<file path="config.mk">
export PLATFORM = asap7
export DESIGN_NAME = fifo_demux_pop
export DESIGN_NICKNAME = d
export VERILOG_FILES = /design/src/rtl/fifo_demux_defs.sv /design/src/rtl/fifo_demux_stats.sv /design/src/rtl/fifo_demux_pop.sv
export SDC_FILE = /design/constraint.sdc
export NUM_CORES = 1
export LEC_CHECK = 0
export BUFFER_PORTS_ARGS = -buffer_cell BUFx2_ASAP7_75t_R
export CORE_ASPECT_RATIO = 0.7
export CORE_MARGIN = 1
export CORE_UTILIZATION = 40
export CORNER = BC
export CTS_CLUSTER_DIAMETER = 20
export CTS_CLUSTER_SIZE = 30
export DETAILED_ROUTE_END_ITERATION = 16
export PLACE_DENSITY = 0.74
export SKIP_CTS_REPAIR_TIMING = 1
export SYNTH_ARGS = -nofsm -noshare
export SYNTH_HDL_FRONTEND = slang
export SYNTH_SLANG_ARGS = --single-unit
</file>
<file path="constraint.sdc">
# times in ps, capacitances in fF
create_clock -name clk -period 182 [get_ports clk]
set_clock_uncertainty 15 [all_clocks]
set_input_delay 9.1 -clock clk [delete_from_list [all_inputs] [get_ports clk]]
set_output_delay 9.1 -clock clk [all_outputs]
set_load 2 [all_outputs]
</file>
<file path="src/rtl/fifo_demux_defs.sv">
// fifo_demux_defs: shared state encoding and default sizes for the FIFO pop demux
package fifo_demux_defs;
    localparam int DATA_W_DEF  = 6;
    localparam int SEL_LSB_DEF = 4;
    localparam int CNT_W_DEF   = 8;
    localparam int NUM_DEST    = 4;
    typedef enum logic [1:0] {
        ST_IDLE = 2'd0,
        ST_LOAD = 2'd1,
        ST_SEND = 2'd2
    } state_t;
endpackage

</file>
<file path="src/rtl/fifo_demux_stats.sv">
// fifo_demux_stats: wrapping delivered-word counter and saturating stall counter
module fifo_demux_stats
    import fifo_demux_defs::*;
#(
    parameter int CNT_W = CNT_W_DEF
) (
    input  logic             clk,
    input  logic             reset_L,
    input  logic             word_inc,
    input  logic             stall_inc,
    output logic [CNT_W-1:0] word_cnt,
    output logic [CNT_W-1:0] stall_cnt
);
    // word count wraps; stall count sticks at all-ones
    always_ff @(posedge clk or negedge reset_L) begin
        if (!reset_L) begin
            word_cnt  <= '0;
            stall_cnt <= '0;
        end else begin
            if (word_inc) word_cnt <= word_cnt + 1'b1;
            if (stall_inc && !(&stall_cnt)) stall_cnt <= stall_cnt + 1'b1;
        end
    end
endmodule

</file>
<file path="src/rtl/fifo_demux_pop.sv">
// fifo_demux_pop: pops the upstream FIFO and routes each word to one of four destinations by class; FIFO_DEMUX_STATS_EN enables the statistics counters
module fifo_demux_pop
    import fifo_demux_defs::*;
#(
    parameter int DATA_W  = DATA_W_DEF,
    parameter int SEL_LSB = SEL_LSB_DEF,
    parameter int CNT_W   = CNT_W_DEF
) (
    input  logic                clk,
    input  logic                reset_L,
    input  logic                enable2,
    input  logic                fifo_empty,
    input  logic [DATA_W-1:0]   fifo_data_out,
    input  logic                fifo_error,
    input  logic [NUM_DEST-1:0] dest_almost_full,
    output logic                fifo_pop,
    output logic [NUM_DEST-1:0] dest_push,
    output logic [DATA_W-1:0]   dest_data,
    output logic                busy,
    output logic                err_sticky,
    output logic [CNT_W-1:0]    word_cnt,
    output logic [CNT_W-1:0]    stall_cnt
);
    state_t            state;
    logic [DATA_W-1:0] hold_q;
    logic [1:0]        sel;
    logic              push_ok;
    logic              push;
    logic              pop;

    assign sel     = hold_q[SEL_LSB+1:SEL_LSB];
    assign push_ok = !dest_almost_full[sel];
    assign push    = (state == ST_SEND) && push_ok;
    // a new pop is only allowed when no word is held, or the held word leaves this cycle
    assign pop     = enable2 && !fifo_empty && ((state == ST_IDLE) || push);

    // strobes are gated by reset so nothing leaks out while reset_L is low
    always_comb begin
        fifo_pop  = reset_L && pop;
        dest_push = (reset_L && push) ? NUM_DEST'(1) << sel : '0;
    end

    assign dest_data = hold_q;
    assign busy      = (state != ST_IDLE);

    // single-word pipeline: IDLE pops, LOAD captures the read data, SEND waits for room
    always_ff @(posedge clk or negedge reset_L) begin
        if (!reset_L) begin
            state  <= ST_IDLE;
            hold_q <= '0;
        end else begin
            case (state)
                ST_IDLE: if (pop) state <= ST_LOAD;
                ST_LOAD: begin
                    hold_q <= fifo_data_out;
                    state  <= ST_SEND;
                end
                ST_SEND: if (push) state <= pop ? ST_LOAD : ST_IDLE;
                default: state <= ST_IDLE;
            endcase
        end
    end

    // upstream error is latched for software and never blocks the datapath
    always_ff @(posedge clk or negedge reset_L) begin
        if (!reset_L) err_sticky <= 1'b0;
        else if (fifo_error) err_sticky <= 1'b1;
    end

`ifdef FIFO_DEMUX_STATS_EN
    fifo_demux_stats #(.CNT_W(CNT_W)) u_stats (
        .clk       (clk),
        .reset_L   (reset_L),
        .word_inc  (push),
        .stall_inc ((state == ST_SEND) && !push_ok),
        .word_cnt  (word_cnt),
        .stall_cnt (stall_cnt)
    );
`else
    assign word_cnt  = '0;
    assign stall_cnt = '0;
`endif
endmodule

</file>
==> impl_metrics.prom, run 1 <==
# TYPE chip_impl_metric gauge
chip_impl_info{name="synth_area_leader_cell",value="DFFASRHQNx1_ASAP7_75t_R"} 1
chip_impl_metric{name="routedWlPerCell",unit="µm"} 1.27
chip_impl_metric{name="final_net_count",unit=""} 155
chip_impl_info{name="worstSetupPathType",value="flip-flop to primary output"} 1
chip_impl_metric{name="postRouteWirelength",unit="µm"} 212
chip_impl_metric{name="design.die.area",unit="µm²"} 46.6
chip_impl_metric{name="detail-route-antenna-nets",unit=""} 0
chip_impl_info{name="synth_comb_area_leader",value="compound AO/OA/AOI/OAI gates"} 1
chip_impl_info{name="class_of_the_most_critical_hold_timing_path",value="primary input to flip-flop"} 1
chip_impl_metric{name="final_hold_viol_count",unit=""} 0
chip_impl_metric{name="synth_seq_area_share",unit="%"} 36.9
chip_impl_metric{name="pwr_density_cell",unit="nW/µm²"} 31800
chip_impl_metric{name="cts_max_path_buffers",unit=""} 2
chip_impl_metric{name="power.combinational.fraction",unit="%"} 58.0
chip_impl_metric{name="async_flop_share",unit="%"} 100
chip_impl_info{name="hold_path_startpoint",value="fifo_data_out[2]"} 1
chip_impl_metric{name="synth.top_cell.area_share",unit="%"} 36.9
chip_impl_metric{name="grt.overflow.total",unit=""} 0
chip_impl_metric{name="synthesis.yosys.warnings",unit=""} 1
chip_impl_metric{name="grt_util_all_layers",unit="%"} 4.99
chip_impl_metric{name="data_required_time_at_the_worst_endpoint",unit="ps"} 158
chip_impl_metric{name="synthesis.instances",unit=""} 74
chip_impl_metric{name="die_w",unit="µm"} 7.75
chip_impl_metric{name="worst-r2r-cell-count",unit=""} 5
chip_impl_metric{name="layout_worst_path_cycle_share",unit="%"} 104
chip_impl_info{name="timing.critical_path.from",value="dest_data[4]$_DFFE_PN0P_"} 1
chip_impl_metric{name="ys_seq_elements",unit=""} 9
chip_impl_info{name="hold_path_end",value="dest_data[2]$_DFFE_PN0P_"} 1
chip_impl_info{name="cts.root.buffer_cell",value="BUFx2_ASAP7_75t_R"} 1
chip_impl_metric{name="tns",unit="ps"} -13.0
chip_impl_metric{name="max_freq",unit="MHz"} 5300
chip_impl_info{name="synth_area_leaders",value="DFFASRHQNx1_ASAP7_75t_R 37%, BUFx2_ASAP7_75t_R 13%, AND3x1_ASAP7_75t_R 10%"} 1
chip_impl_metric{name="post_synth_instance_area",unit="µm²"} 9.24
chip_impl_metric{name="fp.dieH",unit="µm"} 6.02
chip_impl_metric{name="max_slew.worst_pin.slew",unit="ps"} 47.2
chip_impl_info{name="crit_path_end_kind",value="primary output"} 1
chip_impl_metric{name="depth_of_the_cts_h_tree",unit=""} 1
chip_impl_metric{name="avgViaCountPerCell",unit=""} 4.92
chip_impl_metric{name="clkSinkCount",unit=""} 9
chip_impl_metric{name="power.internal",unit="mW"} 0.275
chip_impl_metric{name="max-slew-margin-rel",unit="%"} 85.2
chip_impl_metric{name="leakagePower",unit="nW"} 6.98
chip_impl_info{name="violations",value="negative setup slack"} 1
chip_impl_metric{name="num_io_pins",unit=""} 44
chip_impl_metric{name="synth_simple_gate_area_share",unit="%"} 20.3
chip_impl_metric{name="grt_pass1_vias",unit=""} 734
chip_impl_info{name="yosys.cell_count.top_type",value="BUFx2_ASAP7_75t_R"} 1
chip_impl_info{name="yosys_most_used_dff",value="DFFASRHQNx1_ASAP7_75t_R"} 1
chip_impl_metric{name="grt_max_degree",unit=""} 13
chip_impl_metric{name="gpl.final_weighted_congestion",unit=""} 0.481
chip_impl_metric{name="yosys.cell_types.count",unit=""} 18
chip_impl_metric{name="min_period",unit="ps"} 189
chip_impl_metric{name="drtIter0Drc",unit=""} 13
chip_impl_metric{name="yosys.area_share.adder",unit="%"} 0
chip_impl_metric{name="pwr-share-seq",unit="%"} 30.1
chip_impl_metric{name="drcViolationCount",unit=""} 0
chip_impl_info{name="rr_endpoint",value="state[1]$_DFFE_PN0P_"} 1
chip_impl_info{name="synthTopCellsByCount",value="17 x BUFx2_ASAP7_75t_R, 11 x AND3x1_ASAP7_75t_R, 9 x DFFASRHQNx1_ASAP7_75t_R"} 1
chip_impl_metric{name="critPathMaxFanout",unit=""} 4
chip_impl_metric{name="antenna_cells",unit=""} 0
chip_impl_metric{name="synth-xor-area-share",unit="%"} 0
chip_impl_metric{name="post_synth.cell_area_avg",unit="µm²"} 0.125
chip_impl_metric{name="rows",unit=""} 14
chip_impl_metric{name="sw_frac_of_total",unit="%"} 39.6
chip_impl_metric{name="timing.final.ws_setup",unit="ps"} -6.61
chip_impl_metric{name="initial_utilization",unit="%"} 43.1
chip_impl_info{name="rsz0062_at_grt",value="yes"} 1
chip_impl_metric{name="drv.max_cap_violation_count",unit=""} 0
chip_impl_metric{name="post_route_cells_drive_above_1_share",unit="%"} 52.5
chip_impl_metric{name="cts_buffers",unit=""} 3
chip_impl_metric{name="vdd_drop_max",unit="V"} 0.0126
chip_impl_metric{name="syn2layout_area_growth",unit="%"} 54.7
chip_impl_metric{name="grt_first_pass_wirelength",unit="µm"} 296
chip_impl_metric{name="worst_hold_path.num_cells",unit=""} 4
chip_impl_metric{name="detailed_place_hpwl",unit="µm"} 157
chip_impl_metric{name="core_area",unit="µm²"} 21.4
chip_impl_metric{name="firstDrtPassIters",unit=""} 2
chip_impl_metric{name="clock_insertion_delay_at_the_later_pin_of_the_skew_report",unit="ps"} 28
chip_impl_metric{name="preCtsSetupSlack",unit="ps"} 15.8
chip_impl_info{name="cp-start-kind",value="flip-flop"} 1
chip_impl_metric{name="power.share.clock",unit="%"} 11.9
chip_impl_info{name="run_status",value="complete, but fails checks"} 1
chip_impl_info{name="r2r_start",value="state[0]$_DFFE_PN0P_"} 1
chip_impl_info{name="tritoncts",value="built"} 1
chip_impl_metric{name="rrSetupSlack",unit="ps"} 17
chip_impl_metric{name="overall_via_count_from_detail_route",unit=""} 821
chip_impl_metric{name="layout.core_utilization",unit="%"} 66.7
chip_impl_metric{name="slew_violations",unit=""} 0
chip_impl_metric{name="n_fill_cell",unit=""} 122
chip_impl_metric{name="cts.clk_slew.worst_paths",unit="ps"} 13
chip_impl_metric{name="arrival",unit="ps"} 165
chip_impl_metric{name="port-buffer-count",unit=""} 27
chip_impl_metric{name="synth_compound_gate_area_share",unit="%"} 21.8
chip_impl_metric{name="total_switching_power",unit="mW"} 0.180
chip_impl_metric{name="final-setup-viol-count",unit=""} 3
## layout make-up
cell class	instances	area, µm²	share of cell area, %
flip-flops and latches	9	3.41	23.9
inverters	11	0.525	3.67
multi-input cells	34	3.89	27.2
clock buffers	4	0.292	2.04
repair buffers	56	4.27	29.9
tie cells	25	1.09	7.65
well taps	28	0.816	5.71
## power groups by stage
| stage | sequential, mW | clock (mW) | combinational, mW |
|---|---|---|---|
| after floorplan | 0.134 | 0 | 0.165 |
| after global placement | 0.142 | 0 | 0.204 |
| after detailed placement | 0.143 | 0 | 0.207 |
| after CTS | 0.141 | 0.0550 | 0.207 |
| after global routing | 0.139 | 0.0571 | 0.275 |
| final | 0.137 | 0.0542 | 0.264 |
## metal layers
layer  routed length, µm  track usage (%)  up-vias
M7                     0                0        -
M6                     0                0        0
M5                    15             2.00        0
M4                    28             4.78       24
M3                    97             9.16       64
M2                    70             8.83      402
M1                     -                -      331
## per-stage QoR
step / cell area [µm²] / cells / hold slack (ps) / power, mW
6_report: 14.3 / 167 / 0.178 / 0.455
2_1_floorplan: 10.2 / 97 / -22.8 / 0.299
5_1_grt: 14.3 / 167 / 0.160 / 0.471
3_3_place_gp: 11.8 / 135 / -1.06 / 0.347
4_1_cts: 12.1 / 139 / -33.5 / 0.403
3_5_place_dp: 11.8 / 135 / -1.20 / 0.349
## placed cells by master (no fill, tap or decap), drive strengths merged
| cell | instances |
|---|---|
| AND3 | 11 |
| TIELO | 16 |
| DFFASRHQN | 9 |
| AOI211 | 2 |
| NAND2 | 3 |
| AND2 | 4 |
| AO31 | 1 |
| AO211 | 2 |
| AND4 | 1 |
| INV | 11 |
| OR5 | 1 |
| OA31 | 2 |
| AO21 | 6 |
| OR2 | 1 |
| TIEHI | 9 |
| BUF | 60 |
## worst max-delay path, stage by stage, from the launching register on
cell and delay [ps]:
DFFASRHQNx1_ASAP7_75t_R 51, AND2x2_ASAP7_75t_R 22, AOI211x1_ASAP7_75t_R 23, OA31x2_ASAP7_75t_R 26, BUFx3_ASAP7_75t_R 13
## how the worst max path moves through the flow
stage	to	slack [ps]
after floorplan	state[0]$_DFFE_PN0P_	33
after CTS	fifo_pop	-17
after global routing	fifo_pop	-11
final	fifo_pop	-7
after global placement	fifo_pop	20
after detailed placement	fifo_pop	16
## registers in the layout, summed over array words and instances (netlist names)
| name | cells |
|---|---|
| err_sticky | 1 |
| dest_data | 6 |
| state | 2 |
## logic make-up (layout without fill, tap and decap cells)
logic type,count (synthesis),count (layout)
buffers and inverters,29,71
other,2,25
AO/OA/AOI/OAI,13,13
flip-flops,9,9
AND/OR/NAND/NOR,21,21
(Power assumes the default switching activity.)
==> run 2: changes to the inputs <==
--- a/config.mk
+++ b/config.mk
@@ -13,6 +13,7 @@
 export CTS_CLUSTER_DIAMETER = 20
 export CTS_CLUSTER_SIZE = 30
 export DETAILED_ROUTE_END_ITERATION = 16
+export MAX_ROUTING_LAYER = M5
 export PLACE_DENSITY = 0.74
 export SKIP_CTS_REPAIR_TIMING = 1
 export SYNTH_ARGS = -nofsm -noshare
==> run 2 against run 1 <==
The run still ends with negative setup slack unresolved. Final cell count is the same. Die area unchanged. Wire length increased by 0.47%. Count of clock-buffer cells in the layout is the same. Register-to-register slack is essentially flat. Clock power hardly changed. Via count decreased by 0.24%. Total power up 0.20%. Combinational power barely moved. Critical endpoint unchanged. Largest cell class unchanged. Largest power group unchanged.
==> impl_metrics.prom, run 2 (synthesis gave the netlist of run 1 again) <==
# TYPE chip_impl_metric gauge
chip_impl_metric{name="multi_input_combinational_cell_area",unit="µm²"} 3.89
chip_impl_metric{name="min_period",unit="ps"} 189
chip_impl_metric{name="grt_pass1_vias",unit=""} 732
chip_impl_metric{name="routedWlPerCell",unit="µm"} 1.28
chip_impl_info{name="worstSetupPathType",value="flip-flop to primary output"} 1
chip_impl_info{name="timing.critical_path.from",value="dest_data[4]$_DFFE_PN0P_"} 1
chip_impl_metric{name="postRouteWirelength",unit="µm"} 213
chip_impl_metric{name="max_freq",unit="MHz"} 5290
chip_impl_metric{name="final-instance-count-excl-fill",unit=""} 167
chip_impl_metric{name="drtIter0Drc",unit=""} 13
chip_impl_metric{name="worst_hold_path.num_cells",unit=""} 4
chip_impl_metric{name="m3_wirelength",unit="µm"} 96
chip_impl_metric{name="layout.core_utilization",unit="%"} 66.7
chip_impl_metric{name="grt.overflow.total",unit=""} 0
chip_impl_metric{name="cts.clk_slew.worst_paths",unit="ps"} 13
chip_impl_metric{name="clkSinkCount",unit=""} 9
chip_impl_metric{name="arrival",unit="ps"} 165
chip_impl_info{name="violations",value="negative setup slack"} 1
chip_impl_metric{name="globalRoutem2Util",unit="%"} 9.88
chip_impl_metric{name="rows",unit=""} 14
chip_impl_metric{name="gpl.final_weighted_congestion",unit=""} 0.516
chip_impl_metric{name="post_route_cells_drive_above_1_share",unit="%"} 52.5
chip_impl_metric{name="rrSetupSlack",unit="ps"} 17
chip_impl_metric{name="gr-usage-m3",unit="%"} 9.08
chip_impl_info{name="rsz0062_at_grt",value="yes"} 1
chip_impl_metric{name="post_dp_cell_area",unit="µm²"} 11.8
chip_impl_metric{name="antenna_cells",unit=""} 0
chip_impl_metric{name="final_hold_viol_count",unit=""} 0
chip_impl_metric{name="worst-r2r-cell-count",unit=""} 5
chip_impl_metric{name="clock_insertion_delay_at_the_later_pin_of_the_skew_report",unit="ps"} 28
chip_impl_metric{name="detail_route.wirelength.m2",unit="µm"} 79
chip_impl_metric{name="detail-route-antenna-nets",unit=""} 0
chip_impl_metric{name="critPathMaxFanout",unit=""} 4
chip_impl_metric{name="pwr-share-seq",unit="%"} 30.1
chip_impl_info{name="mostFrequentLayoutCells",value="47 x BUFx2_ASAP7_75t_R, 16 x TIELOx1_ASAP7_75t_R, 13 x BUFx3_ASAP7_75t_R"} 1
chip_impl_metric{name="final-setup-viol-count",unit=""} 3
chip_impl_metric{name="data_required_time_at_the_worst_endpoint",unit="ps"} 158
chip_impl_metric{name="detailed_place_hpwl",unit="µm"} 157
chip_impl_info{name="worst_path_max_delay_cell",value="DFFASRHQNx1_ASAP7_75t_R"} 1
chip_impl_info{name="hold_path_startpoint",value="fifo_data_out[2]"} 1
chip_impl_metric{name="total_switching_power",unit="mW"} 0.181
chip_impl_metric{name="layout_worst_path_cycle_share",unit="%"} 104
chip_impl_metric{name="core_area",unit="µm²"} 21.4
chip_impl_metric{name="max_slew.worst_pin.slew",unit="ps"} 47.8
chip_impl_info{name="cells_along_the_critical_path",value="AND2x2, AOI211x1, OA31x2, BUFx3"} 1
chip_impl_metric{name="grt_util_m4",unit="%"} 3.61
chip_impl_metric{name="depth_of_the_cts_h_tree",unit=""} 1
chip_impl_metric{name="leakagePower",unit="nW"} 6.98
chip_impl_metric{name="ff_latch_area",unit="µm²"} 3.41
chip_impl_metric{name="drcViolationCount",unit=""} 0
chip_impl_metric{name="firstDrtPassIters",unit=""} 2
chip_impl_metric{name="die_w",unit="µm"} 7.75
chip_impl_metric{name="grt_util_all_layers",unit="%"} 6.50
chip_impl_info{name="crit_path_end_kind",value="primary output"} 1
chip_impl_metric{name="timing.final.ws_setup",unit="ps"} -7.16
chip_impl_info{name="run_status",value="complete, but fails checks"} 1
chip_impl_metric{name="initial_utilization",unit="%"} 43.1
chip_impl_metric{name="preCtsSetupSlack",unit="ps"} 15.8
chip_impl_metric{name="design.die.area",unit="µm²"} 46.6
chip_impl_metric{name="numPlacedInstances",unit=""} 135
chip_impl_metric{name="grt_max_degree",unit=""} 13
chip_impl_info{name="tritoncts",value="built"} 1
chip_impl_metric{name="vdd_drop_max",unit="V"} 0.0126
chip_impl_metric{name="final_net_count",unit=""} 155
chip_impl_metric{name="num_io_pins",unit=""} 44
chip_impl_metric{name="syn2layout_area_growth",unit="%"} 54.7
chip_impl_info{name="cp-start-kind",value="flip-flop"} 1
chip_impl_metric{name="cts_max_path_buffers",unit=""} 2
chip_impl_metric{name="slew_violations",unit=""} 0
chip_impl_metric{name="power.share.clock",unit="%"} 11.9
chip_impl_metric{name="avgViaCountPerCell",unit=""} 4.90
chip_impl_metric{name="grt_first_pass_wirelength",unit="µm"} 296
chip_impl_metric{name="power.internal",unit="mW"} 0.275
chip_impl_metric{name="drv.max_cap_violation_count",unit=""} 0
chip_impl_info{name="layout.cells.most_common",value="BUFx2_ASAP7_75t_R"} 1
chip_impl_metric{name="sw_frac_of_total",unit="%"} 39.7
chip_impl_metric{name="port-buffer-count",unit=""} 27
chip_impl_metric{name="largest_reg_flops",unit=""} 6
chip_impl_metric{name="max-slew-margin-rel",unit="%"} 85.1
chip_impl_metric{name="hold_slack",unit="ps"} 0.169
chip_impl_metric{name="power.combinational.fraction",unit="%"} 58.0
chip_impl_info{name="r2r_start",value="state[0]$_DFFE_PN0P_"} 1
chip_impl_metric{name="pwr_density_cell",unit="nW/µm²"} 31900
chip_impl_metric{name="m4_length",unit="µm"} 20
chip_impl_info{name="rr_endpoint",value="state[1]$_DFFE_PN0P_"} 1
chip_impl_info{name="class_of_the_most_critical_hold_timing_path",value="primary input to flip-flop"} 1
chip_impl_metric{name="cts_buffers",unit=""} 3
chip_impl_info{name="global_route.peak_usage_layer",value="M2"} 1
chip_impl_metric{name="fp.dieH",unit="µm"} 6.02
chip_impl_metric{name="overall_via_count_from_detail_route",unit=""} 819
chip_impl_metric{name="critical_path_max_stage_delay",unit="ps"} 51
chip_impl_metric{name="finish.instance_area",unit="µm²"} 14.3
chip_impl_info{name="cts.root.buffer_cell",value="BUFx2_ASAP7_75t_R"} 1
chip_impl_info{name="hold_path_end",value="dest_data[2]$_DFFE_PN0P_"} 1
chip_impl_metric{name="n_fill_cell",unit=""} 122
-- run 2: cell counts in the layout (fill, tap and decap cells not counted) --
Identical to the previous run, type by type.
-- run 2: layout make-up --
cell class / instances / area share [%]
flip-flops and latches: 9 / 23.9
tie cells: 25 / 7.65
inverters: 11 / 3.67
clock buffers: 4 / 2.04
repair buffers: 56 / 29.9
well taps: 28 / 5.71
multi-input cells: 34 / 27.2
-- run 2: how the worst max path moves through the flow --
stage / to / slack (ps)
CTS: fifo_pop / -17
global placement: fifo_pop / 20
finish: fifo_pop / -7
detailed placement: fifo_pop / 16
floorplan: state[0]$_DFFE_PN0P_ / 33
global route: fifo_pop / -11
-- run 2: worst max-delay path: cells and delay by family, from the launching register on --
family	cells	cell delay (ps)
flip-flops	1	51
AO/OA/AOI/OAI	2	49
buffers and inverters	1	13
AND/OR/NAND/NOR	1	22
-- run 2: power by group through the flow --
stage	Sequential, mW	Combinational, mW	Clock [mW]
after global placement	0.142	0.204	0
after detailed placement	0.143	0.207	0
final	0.137	0.264	0.0542
after CTS	0.141	0.207	0.0550
after floorplan	0.134	0.165	0
after global routing	0.139	0.275	0.0571
-- run 2: through the flow --
stage               TNS (ps)  power [mW]
floorplan                  0       0.299
global placement           0       0.347
detailed placement         0       0.349
CTS                    -49.6       0.403
global route           -28.9       0.471
finish                 -14.6       0.456
-- run 2: per-layer routing --
layer	vias up	share of wire [%]
M1	331	-
M2	402	37
M3	62	45
M4	24	9.4
M5	0	7.5
M6	0	0
M7	-	0
